<file path="config.mk">
export PLATFORM = asap7
export DESIGN_NAME = scan_tap_sync
export DESIGN_NICKNAME = d
export VERILOG_FILES = /design/src/rtl/scan_pkg.sv /design/src/rtl/scan_sync.sv /design/src/rtl/scan_tap_sync.sv
export SDC_FILE = /design/constraint.sdc
export NUM_CORES = 1
export LEC_CHECK = 0
export ABC_AREA = 0
export BUFFER_PORTS_ARGS = -buffer_cell BUFx2_ASAP7_75t_R
export CORE_UTILIZATION = 38
export CORNER = WC
export CTS_CLUSTER_SIZE = 20
export DETAILED_ROUTE_END_ITERATION = 6
export PLACE_DENSITY = 0.54
export SYNTH_ARGS = -nofsm -noshare
export SYNTH_HDL_FRONTEND = slang
export SYNTH_SLANG_ARGS = --single-unit
export TNS_END_PERCENT = 100
</file>
<file path="constraint.sdc">
# times in ps, capacitances in fF
create_clock -name clk -period 1415 [get_ports clk]
set_input_delay 283 -clock clk [delete_from_list [all_inputs] [get_ports clk]]
set_output_delay 283 -clock clk [all_outputs]
set_load 5 [all_outputs]
</file>
<file path="src/rtl/scan_pkg.sv">
// Shared types and constants for the clock-synchronous scan-chain tap.
// No logic lives here. Only the frame-state encoding, the broadcast address and the counter sizing.
package scan_pkg;

  typedef enum logic [2:0] {
    ST_IDLE = 3'd0,
    ST_ADDR = 3'd1,
    ST_DATA = 3'd2,
    ST_FULL = 3'd3,
    ST_OVER = 3'd4
  } scan_state_e;

  localparam int MAX_FIELD_W = 64;
  localparam logic [MAX_FIELD_W-1:0] BROADCAST_ADDR = '1;

  // One spare bit so the count can run past the longest legal frame and saturate.
  localparam int CNT_SAT_BITS = 1;

  function automatic int scan_cnt_w(input int addr_w, input int data_w);
    return $clog2(addr_w + data_w) + CNT_SAT_BITS;
  endfunction

endpackage

</file>
<file path="src/rtl/scan_sync.sv">
// Two-flop synchronizer for one asynchronous chain signal into clk.
// Latency is 2 clk and there is no backpressure.
module scan_sync (
  input  logic clk,
  input  logic reset_n,
  input  logic i_d,
  output logic o_q
);

  logic r_meta;
  logic r_sync;

  always_ff @(posedge clk or negedge reset_n) begin
    if (!reset_n) begin
      r_meta <= 1'b0;
      r_sync <= 1'b0;
    end else begin
      r_meta <= i_d;
      r_sync <= r_meta;
    end
  end

  assign o_q = r_sync;

endmodule

</file>
<file path="src/rtl/scan_tap_sync.sv">
// Scan-chain tap: oversamples TCK/TMS/TDI, decodes addr/data frames and swaps a matched project's data into the chain.
// Chain outputs lag inputs by 3 clk. outbound updates 1 clk after the synchronized TMS fall. There is no backpressure.
module scan_tap_sync
  import scan_pkg::*;
#(
  parameter int                ADDR_W       = 8,
  parameter int                DATA_W       = 8,
  parameter logic [DATA_W-1:0] RESET_VALUE  = '0,
  parameter bit                BROADCAST_EN = 1'b1
) (
  input  logic              clk,
  input  logic              reset_n,
  input  logic              i_tck,
  input  logic              i_tms,
  input  logic              i_tdi,
  input  logic [ADDR_W-1:0] address,
  input  logic [DATA_W-1:0] inbound,
  output logic [DATA_W-1:0] outbound,
  output logic              o_tck,
  output logic              o_tms,
  output logic              o_tdo,
  output logic              selected,
  output logic              update_stb
);

  localparam int              CNT_W     = scan_cnt_w(ADDR_W, DATA_W);
  localparam logic [CNT_W-1:0] LAST_ADDR = CNT_W'(ADDR_W - 1);
  localparam logic [CNT_W-1:0] LAST_DATA = CNT_W'(ADDR_W + DATA_W - 1);

  logic w_tck_s;
  logic w_tms_s;
  logic w_tdi_s;
  logic w_tck_rise;
  logic [ADDR_W-1:0] w_addr_next;
  logic w_true_match;
  logic w_bcast_match;
  logic w_drive_rdbk;

  scan_state_e       r_state;
  logic [CNT_W-1:0]  r_cnt;
  logic [ADDR_W-1:0] r_addr;
  logic [DATA_W-1:0] r_data;
  logic [DATA_W-1:0] r_rdbk;
  logic              r_bcast;
  logic              r_tck_prev;

  scan_sync u_sync_tck (.clk(clk), .reset_n(reset_n), .i_d(i_tck), .o_q(w_tck_s));
  scan_sync u_sync_tms (.clk(clk), .reset_n(reset_n), .i_d(i_tms), .o_q(w_tms_s));
  scan_sync u_sync_tdi (.clk(clk), .reset_n(reset_n), .i_d(i_tdi), .o_q(w_tdi_s));

  assign w_tck_rise    = w_tck_s & ~r_tck_prev;
  // Fields arrive LSB first, so each new bit enters at the top and the register shifts right.
  assign w_addr_next   = {w_tdi_s, r_addr[ADDR_W-1:1]};
  assign w_true_match  = (w_addr_next == address);
  assign w_bcast_match = BROADCAST_EN && (w_addr_next == BROADCAST_ADDR[ADDR_W-1:0]);
  assign w_drive_rdbk  = ((r_state == ST_DATA) || (r_state == ST_FULL)) && selected;

  always_ff @(posedge clk or negedge reset_n) begin
    if (!reset_n) begin
      r_state    <= ST_IDLE;
      r_cnt      <= '0;
      r_addr     <= '0;
      r_data     <= '0;
      r_rdbk     <= '0;
      r_bcast    <= 1'b0;
      r_tck_prev <= 1'b0;
      outbound   <= RESET_VALUE;
      o_tck      <= 1'b0;
      o_tms      <= 1'b0;
      o_tdo      <= 1'b0;
      selected   <= 1'b0;
      update_stb <= 1'b0;
    end else begin
      r_tck_prev <= w_tck_s;
      o_tck      <= w_tck_s;
      o_tms      <= w_tms_s;
      o_tdo      <= w_drive_rdbk ? r_rdbk[0] : w_tdi_s;
      update_stb <= 1'b0;

      if (r_state == ST_IDLE) begin
        r_cnt    <= '0;
        r_addr   <= '0;
        r_data   <= '0;
        r_rdbk   <= '0;
        r_bcast  <= 1'b0;
        selected <= 1'b0;
        if (w_tms_s) begin
          r_state <= ST_ADDR;
        end
      end else if (!w_tms_s) begin
        // Frame end wins over a coincident TCK rise; only an exact-length frame commits.
        r_state  <= ST_IDLE;
        selected <= 1'b0;
        r_bcast  <= 1'b0;
        if ((r_state == ST_FULL) && (selected || r_bcast)) begin
          outbound   <= r_data;
          update_stb <= 1'b1;
        end
      end else if (w_tck_rise) begin
        if (r_cnt != '1) begin
          r_cnt <= r_cnt + 1'b1;
        end
        case (r_state)
          ST_ADDR: begin
            r_addr <= w_addr_next;
            if (r_cnt == LAST_ADDR) begin
              r_state  <= ST_DATA;
              selected <= w_true_match;
              r_bcast  <= w_bcast_match;
              if (w_true_match) begin
                r_rdbk <= inbound;
              end
            end
          end
          ST_DATA: begin
            r_data <= {w_tdi_s, r_data[DATA_W-1:1]};
            if (selected) begin
              r_rdbk <= {1'b0, r_rdbk[DATA_W-1:1]};
            end
            if (r_cnt == LAST_DATA) begin
              r_state <= ST_FULL;
            end
          end
          ST_FULL: r_state <= ST_OVER;
          default: ;
        endcase
      end
    end
  end

endmodule

</file>
==> results of run 1 <==
## registers in the layout (all words and copies together) (netlist names), 3 cells and up
| signal | cells |
|---|---|
| r_data | 8 |
| r_rdbk | 8 |
| r_state | 3 |
| outbound | 8 |
| r_addr | 7 |
| r_cnt | 5 |
## area by class of cell
class                   instances  area, sq um
repair buffers                 34         2.48
clock buffers                   7        0.744
fillers                       499         51.7
inverters                      28         1.25
flip-flops and latches         51         19.3
multi-input cells             139         15.1
tie cells                      51         2.23
well taps                      72         2.10
clock inverters                 1       0.0729
## cell usage after synthesis, types with 2 or more instances
cell,count,area share [%]
BUFx2,7,1.4
BUFx6f,2,0.80
AOI21x1,3,0.96
OAI21x1,11,3.5
DFFASRHQNx1,51,53
AND5x1,2,0.64
AND2x2,3,0.72
AND4x1,5,1.4
OR3x1,18,4.3
AO21x1,6,1.4
OR4x1,5,1.4
OA211x2,12,3.8
OA21x2,13,3.6
XOR2x2,9,3.9
NAND2x1,21,5.0
AND3x1,6,1.4
NOR2x1,6,1.4
OAI22x1,6,2.4
INVx1,27,3.2
AOI22x1,8,3.2
## metal layers
layer	up-vias	routed length, um	global-route usage [%]
M7	-	0	0
M6	0	0	0
M5	0	20	1.48
M4	19	44	2.12
M3	102	307	11.9
M2	1330	264	13.8
M1	903	-	-
## worst max path at each step
stage,cells past startpoint,end,startpoint
6_report,2,selected,selected
5_1_grt,2,selected,selected
4_1_cts,2,selected,selected
3_5_place_dp,6,r_rdbk[7],address[5]
3_3_place_gp,6,r_rdbk[7],address[5]
2_1_floorplan,6,r_rdbk[7],address[5]
## cell families after synthesis
| kind of cell | Yosys count | share of synthesized area, % |
|---|---|---|
| other cells | 1 | 0.120 |
| simple gates | 69 | 17.3 |
| compound gates | 61 | 19.9 |
| buf+inv | 38 | 5.86 |
| xor+xnor | 9 | 3.95 |
| flops | 51 | 52.8 |
## layout by cell type, fill, tap and decap left out, drive strengths merged, types with 2 or more instances in the layout
master / instances
NOR2: 6
INV: 29
BUF: 41
AO21: 6
AOI21: 3
TIEHI: 51
DFFASRHQN: 51
AND2: 3
AND4: 5
OA211: 12
AOI22: 8
OR3: 18
OAI22: 6
AND5: 2
OAI21: 11
AND3: 6
XOR2: 9
NAND2: 21
OR4: 5
OA21: 13
## per-stage QoR
stage	area, sq um	instances	power (W)	hold WS (ps)	util [%]
3_5_place_dp	42.5	375	0.0000731	69.1	44.7
4_1_cts	43.3	383	0.0000906	66.5	45.5
3_3_place_gp	42.5	375	0.0000732	67.7	44.7
5_1_grt	43.3	383	0.0000939	67.9	45.5
2_1_floorplan	38.8	279	0.0000685	67.2	-
6_report	43.3	383	0.0000899	65.8	45.5
## where the power goes
group	leakage, nW	internal [W]	total [W]	switching, W
Clock	13.3	0.00000731	0.0000177	0.0000103
Sequential	105	0.0000295	0.0000353	0.00000567
Combinational	268	0.0000156	0.0000369	0.0000211
==> results.ini, run 1 <==
[run_status]
status = complete, no violations

[drt]
drt_first_pass_iters = 2
wl_per_cell_um = 1.66
viasPerCell = 6.15
drtAntennaViolNets = 0
drt_iter0_drc = 46
wl_um = 637
detail_route.drc_violations = 0
dr_total_vias = 2354

[final_layout]
fin_nets = 331
diodes = 0
syn_to_final_growth_pct = 18.3
drive_gt1_share_pct = 26.0

[timing]
setup_violations = 0
slew_headroom_pct = 27.3
drv_slew = 0
fin_crit_sh_pct = 42.2
fmaxAchievable_mhz = 1670
clock_skew_ps = 9.90
finalHoldViolCount = 0
layout_setup_ws_ps = 817
setup_tns_ps = 0
finalCriticalPeriod_ps = 598
worst_pin_slew_ps = 233
rsz0062_at_grt = false

[worst_hold_path]
hold_path_depth = 1
hp-class = reg2reg
worstHoldStart = u_sync_tms.r_meta
min_to = u_sync_tms.o_q

[setup_path]
reg2regPathDepth = 5
worstPathRequired_ps = 1132
cpPeakStageDelay_ps = 134
r2r-end = r_rdbk[1]
critical_path_peak_fanout = 5
worstReg2RegStart = r_state[1]
path_buf_inv = 2
critPathCaptureType = output pin
cp.arrival_ps = 315
path_cells = INVx1 > BUFx2
worstSetupPathType = reg2out
r2r_setup_slack_ps = 855
crit_family = flip-flops
cp-start-kind = flop
cp_slowest_cell = DFFASRHQNx1

[job]
maxCapViolations = 0

[clocking]
cts.sinks = 51
cts_buffers = 5
cts_hold_buf = 0
cts_buffer_depth = 2
clk_pin_slew_ps = 68
postCtsSetupBuffers = 0
ctsResizeCount = 0
htreeDepth = 2
insertion_delay_ps = 85
cts-root-buf = BUFx2
cts_tree = done

[die]
ioPinCount = 34
num_rows = 36
initial_core_util_pct = 38.5
core-area_sq_um = 95.0
die_area_sq_um = 140
die_h_um = 11.8
die_w_um = 11.8

[synthesis]
synth_area_per_cell_sq_um = 0.160
ys_ff_latch = 51
syn-instance-count = 229
syn_area_sq_um = 36.6
seq_area_frac_synth_pct = 52.8
synth_warnings = 1
synth-async-reset-ratio_pct = 100
synth_cell_types = 28
synthFlopType = DFFASRHQNx1

[global_route]
grt_pass1_wl_um = 1070
grt_overflow = 0
grt_pass1_vias = 2257
grtUsageTotal_pct = 5.97
grt_max_degree = 30

[place]
port_buffers = 33
gp_congestion = 0.553
place_ws_ps = 740
dp_hpwl_um = 462

[power_and_ir_drop]
p_leak_nw = 387
powerDensity_mw_per_mm2 = 2080
ir_drop_mv = 0.592

Note: power is estimated with default switching activity, not from simulation.
==> run 2, diff against run 1 <==
- ABC_AREA: 0 -> 1
- clock period: 1415 -> 620 ps (I/O delays scaled with it)
==> run 2 against run 1 <==
Against the previous run:
- non-clock buffer count is the same
- worst hold slack lost 46 ps
- power grew to 2.7 times the previous value
- synthesized area grew 12%
- final cell count grew 13%
- utilization shrank 0.11 points
- critical endpoint is now r_rdbk[5]
==> results.ini, run 2 <==
[timing]
setup_tns_ps = 0
fmaxAchievable_mhz = 1890
fin_crit_sh_pct = 85.5
drv_slew = 0
finalHoldViolCount = 0
slew_headroom_pct = 29.9
setup_violations = 0
clock_skew_ps = 9.98
rsz0062_at_grt = false
worst_pin_slew_ps = 224
finalCriticalPeriod_ps = 530

[clocking]
clk_pin_slew_ps = 76
insertion_delay_ps = 89
cts_hold_buf = 0
postCtsSetupBuffers = 0
cts_buffer_depth = 2
htreeDepth = 2
cts_tree = done
cts_buffers = 5
cts.sinks = 51
cts-root-buf = BUFx2
ctsResizeCount = 0

[synthesis]
synth_warnings = 1
synthFlopType = DFFASRHQNx1
synth_cell_types = 27
seq_area_frac_synth_pct = 47.1
ys_ff_latch = 51
synth-async-reset-ratio_pct = 100
yosys.cell_count.top_type = DFFASRHQNx1
syn-instance-count = 269
synth_commonest_cells = 51 x DFFASRHQNx1, 41 x INVx1, 29 x NOR2x1
yosys-top-cells-area = DFFASRHQNx1 47%, NOR2x1 6.2%, OAI21x1 5.1%, AO21x1 4.9%, NAND3x1 4.7%
synth_area_per_cell_sq_um = 0.153
yosys.area.top_type = DFFASRHQNx1
syn_area_sq_um = 41.1
synth_top_area_share_pct = 47.1

[die]
initial_core_util_pct = 38.6
die_area_sq_um = 154
num_rows = 38
ioPinCount = 34
die_h_um = 12.4
core-area_sq_um = 106
die_w_um = 12.4

[place]
port_buffers = 33
gp_congestion = 0.554
dp_hpwl_um = 536

[global_route]
grt_max_degree = 35
grt_overflow = 0
grtUsageTotal_pct = 5.78
grt_pass1_vias = 2373
grt_pass1_wl_um = 1120

[power_and_ir_drop]
p_leak_nw = 403
ir_drop_mv = 2.15
powerDensity_mw_per_mm2 = 4970

[drt]
drt_iter0_drc = 62
drt_first_pass_iters = 4
wl_um = 687
viasPerCell = 5.79
drtAntennaViolNets = 0
dr_total_vias = 2501
wl_per_cell_um = 1.59
detail_route.drc_violations = 0

[final_layout]
seq_area_sq_um = 19.3
final_cell_mix = 51 x DFFASRHQNx1, 51 x TIEHIx1, 41 x INVx1
largestRegisters = outbound x8, r_data x8, r_rdbk x8
fin_nets = 376
fillerInstances = 592
multiInputGateArea_sq_um = 19.2
final_util_pct = 45.4
syn_to_final_growth_pct = 17.7
drive_gt1_share_pct = 22.2
diodes = 0

[setup_path]
worstPathRequired_ps = 683
cp.arrival_ps = 593
path_cells = NAND2x2 > NOR2x2 > AOI21x1 > INVx4 > NAND2x2 > OAI21x1 > NAND2x1
cpPeakStageDelay_ps = 146
cp_slowest_cell = DFFASRHQNx1
cp-start-kind = flop
worstSetupPathType = reg2reg
crit_path_frequent_cell = NAND2x2
critPathCaptureType = flop
critical_path_peak_fanout = 13

[job]
maxCapViolations = 0

[run_status]
status = complete, no violations

[worst_hold_path]
hp-class = in2reg

run 2: cell count changes after synthesis, moves of 8 or more:
| cell | change |
|---|---|
| AO21x1 | +17 |
| OR3x1 | -14 |
| INVx1 | +14 |
| NOR2x1 | +23 |
| OA21x2 | -8 |
| XNOR2x2 | +8 |
| OA211x2 | -12 |
| NAND3x1 | +11 |
| AOI22x1 | -8 |
run 2: logic make-up after synthesis:
kind of cell | after synthesis | synth area share [%]
flops | 51 | 47.1
compound gates | 70 | 19.2
xor+xnor | 17 | 6.64
other cells | 1 | 0.107
simple gates | 80 | 20.8
buf+inv | 50 | 6.14
run 2: final timing paths:
| check | slack, ps | from | endpoint | cells past startpoint |
|---|---|---|---|---|
| setup / recovery | 90 | r_state[2] | r_rdbk[5] | 7 |
| hold / removal | 19 | i_tdi | u_sync_tdi.r_meta | 1 |
| setup reg to reg | 90 | r_state[2] | r_rdbk[5] | 7 |
| hold reg to reg | 58 | u_sync_tck.r_meta | u_sync_tck.o_q | 1 |
| max in group asynchronous | 400 | reset_n | r_state[0] | 2 |
| min in group asynchronous | 66 | reset_n | outbound[0] | 1 |
run 2: area by class of cell:
class / count / area share [%]
flip-flops and latches: 51 / 40.0
multi-input cells: 167 / 39.6
repair buffers: 34 / 5.16
tie cells: 51 / 4.62
well taps: 76 / 4.59
inverters: 45 / 4.25
clock inverters: 3 / 0.995
clock buffers: 5 / 0.754
run 2: report_power, final:
part           switching [W]  internal, W
Sequential        0.00000950    0.0000628
Clock              0.0000257   0.00000905
Combinational      0.0000905    0.0000422
run 2: metrics by stage:
stage | instance area (sq um) | total power [W] | cells | worst slack, ps | hold WS (ps)
global placement | 47.5 | 0.000207 | 424 | 109 | 67.3
global route | 48.3 | 0.000252 | 432 | 68.7 | 9.73
finish | 48.3 | 0.000240 | 432 | 89.8 | 19.4
detailed placement | 47.5 | 0.000208 | 424 | 101 | 68.2
CTS | 48.3 | 0.000243 | 432 | 87.6 | 15.6
floorplan | 43.2 | 0.000193 | 319 | 180 | 67.2
run 2: critical path: cells and delay by family, from the launching register on:
family / cells / cell delay [ps]
and+or+nand+nor: 4 / 203
DFF: 1 / 146
buffers and inverters: 1 / 40
AOI/OAI and AO/OA: 2 / 112
run 2: routing by layer:
metal / wire, um / part of all wire (%) / vias to the layer above / GRT usage [%]
M1: - / - / 988 / -
M2: 289 / 42 / 1414 / 13.5
M3: 337 / 49 / 75 / 11.1
M4: 36 / 5.2 / 24 / 1.89
M5: 23 / 3.3 / 0 / 1.96
M6: 0 / 0 / 0 / 0
M7: 0 / 0 / - / 0
==> run 3, diff against run 2 <==
- clock period: 620 -> 520 ps (I/O delays scaled with it)
==> run 3 against run 2 <==
Against the previous run:
- critical path depth is the same
- non-clock buffer count grew 5
- via count grew 1.9%
- flip-flop and latch count is the same
- count of clock-buffer cells in the layout is the same
- sequential share of layout area shrank 0.17 points
- fmax grew 11%
- register-to-register slack lost 46 ps
- power grew 21%
- first-iteration DRC count shrank 15%
- critical path type unchanged
- largest cell class unchanged
- highest routed layer unchanged
==> results.ini, run 3 (synthesis results as in run 2) <==
[setup_path]
critPathCaptureType = flop
cp_slowest_cell = DFFASRHQNx1
crit_path_frequent_cell = NAND2x2
cpPeakStageDelay_ps = 147
path_buf_inv = 1
crit_family = simple AND/OR/NAND/NOR gates
cp-start-kind = flop
cp.arrival_ps = 539
cp_num_cells = 7
critical_path_peak_fanout = 8
r2r_setup_slack_ps = 44
r2r-end = r_rdbk[3]
worstSetupPathType = reg2reg
worstReg2RegStart = r_state[2]
worstPathRequired_ps = 583
reg2regPathDepth = 7
path_cells = NAND2x2 > NOR2x2 > AOI21x1 > INVx4 > NAND2x2 > OAI21x1 > NAND2x1

[timing]
setup_violations = 0
slew_headroom_pct = 44.4
worst_pin_slew_ps = 178
finalHoldViolCount = 0
finalCriticalPeriod_ps = 476
clock_skew_ps = 11.3
rsz0062_at_grt = false
fmaxAchievable_mhz = 2100
drv_slew = 0
setup_tns_ps = 0
fin_crit_sh_pct = 91.5

[clocking]
cts_hold_buf = 3
cts_tree = done
cts.sinks = 51
cts-root-buf = BUFx2
htreeDepth = 2
postCtsSetupBuffers = 0
ctsResizeCount = 0
insertion_delay_ps = 90
cts_buffer_depth = 2
cts_buffers = 5
clk_pin_slew_ps = 78

[drt]
drtAntennaViolNets = 0
viasPerCell = 5.83
detail_route.drc_violations = 0
drt_first_pass_iters = 2
wl_per_cell_um = 1.61
drt_iter0_drc = 53
dr_total_vias = 2549
wl_um = 703

[global_route]
grt_pass1_vias = 2543
grt_pass1_wl_um = 1180
grtUsageTotal_pct = 6.05
grt_overflow = 0
grt_max_degree = 35

[die]
ioPinCount = 34
core-area_sq_um = 106
num_rows = 38
die_area_sq_um = 154
die_w_um = 12.4
initial_core_util_pct = 38.6
die_h_um = 12.4

[power_and_ir_drop]
comb_power_share_pct = 56.1
p_switching_w = 0.000152
p_sw_share_pct = 52.3
fin_total_pwr_w = 0.000290
p_seq_share_pct = 29.5
ir_drop_mv = 2.42
p_int_w = 0.000138
powerDensity_mw_per_mm2 = 5970
p_clk_share_pct = 14.4
p_leak_nw = 410

[place]
gp_congestion = 0.549
dpl-instance-area_sq_um = 47.7
port_buffers = 33
dp_hpwl_um = 543

[final_layout]
diodes = 0
final_cell_area_sq_um = 48.5
drive_gt1_share_pct = 23.3
final_cell_mix = 51 x DFFASRHQNx1, 51 x TIEHIx1, 43 x BUFx2
final_util_pct = 45.6
fillerInstances = 575
syn_to_final_growth_pct = 18.2
largestRegisters = outbound x8, r_data x8, r_rdbk x8
fin_nets = 381

[job]
maxCapViolations = 0

[run_status]
status = complete, no violations

[worst_hold_path]
hp-class = in2async

-- run 3: cell type report --
| cell class | count | area [sq um] | area share (%) |
|---|---|---|---|
| clock buffers | 5 | 0.365 | 0.751 |
| clock inverters | 3 | 0.292 | 0.601 |
| inverters | 45 | 2.06 | 4.24 |
| multi-input cells | 167 | 19.2 | 39.5 |
| flip-flops and latches | 51 | 19.3 | 39.8 |
| well taps | 76 | 2.22 | 4.57 |
| tie cells | 51 | 2.23 | 4.60 |
| repair buffers | 39 | 2.89 | 5.95 |
-- run 3: power by group through the flow --
stage | Combinational [W] | Clock [W] | Sequential, W
after CTS | 0.000164 | 0.0000438 | 0.0000855
after global placement | 0.000163 | 0 | 0.0000874
final | 0.000162 | 0.0000418 | 0.0000854
after global routing | 0.000171 | 0.0000459 | 0.0000865
after detailed placement | 0.000163 | 0 | 0.0000874
after floorplan | 0.000145 | 0 | 0.0000847
-- run 3: per-stage QoR --
stage                     worst slack, ps  instances  hold slack [ps]
after floorplan                      80.1        319             67.2
after global placement               58.6        426             67.5
after detailed placement             52.5        426             68.6
after CTS                            41.2        437             9.50
after global routing                 23.3        437             5.47
final                                44.0        437             9.64
-- run 3: how the worst max path moves through the flow --
stage	start	end
4_1_cts	r_state[2]	r_rdbk[3]
5_1_grt	r_state[2]	r_rdbk[3]
6_report	r_state[2]	r_rdbk[3]
2_1_floorplan	r_state[0]	r_rdbk[0]
3_5_place_dp	r_state[2]	r_rdbk[3]
3_3_place_gp	r_state[0]	r_state[2]
-- run 3: per-layer routing --
layer,up-vias,global-route usage (%),wire [um]
M1,998,-,-
M2,1438,13.7,286
M3,87,11.9,348
M4,26,1.97,41
M5,0,2.23,26
M6,0,0,0
M7,-,0,0
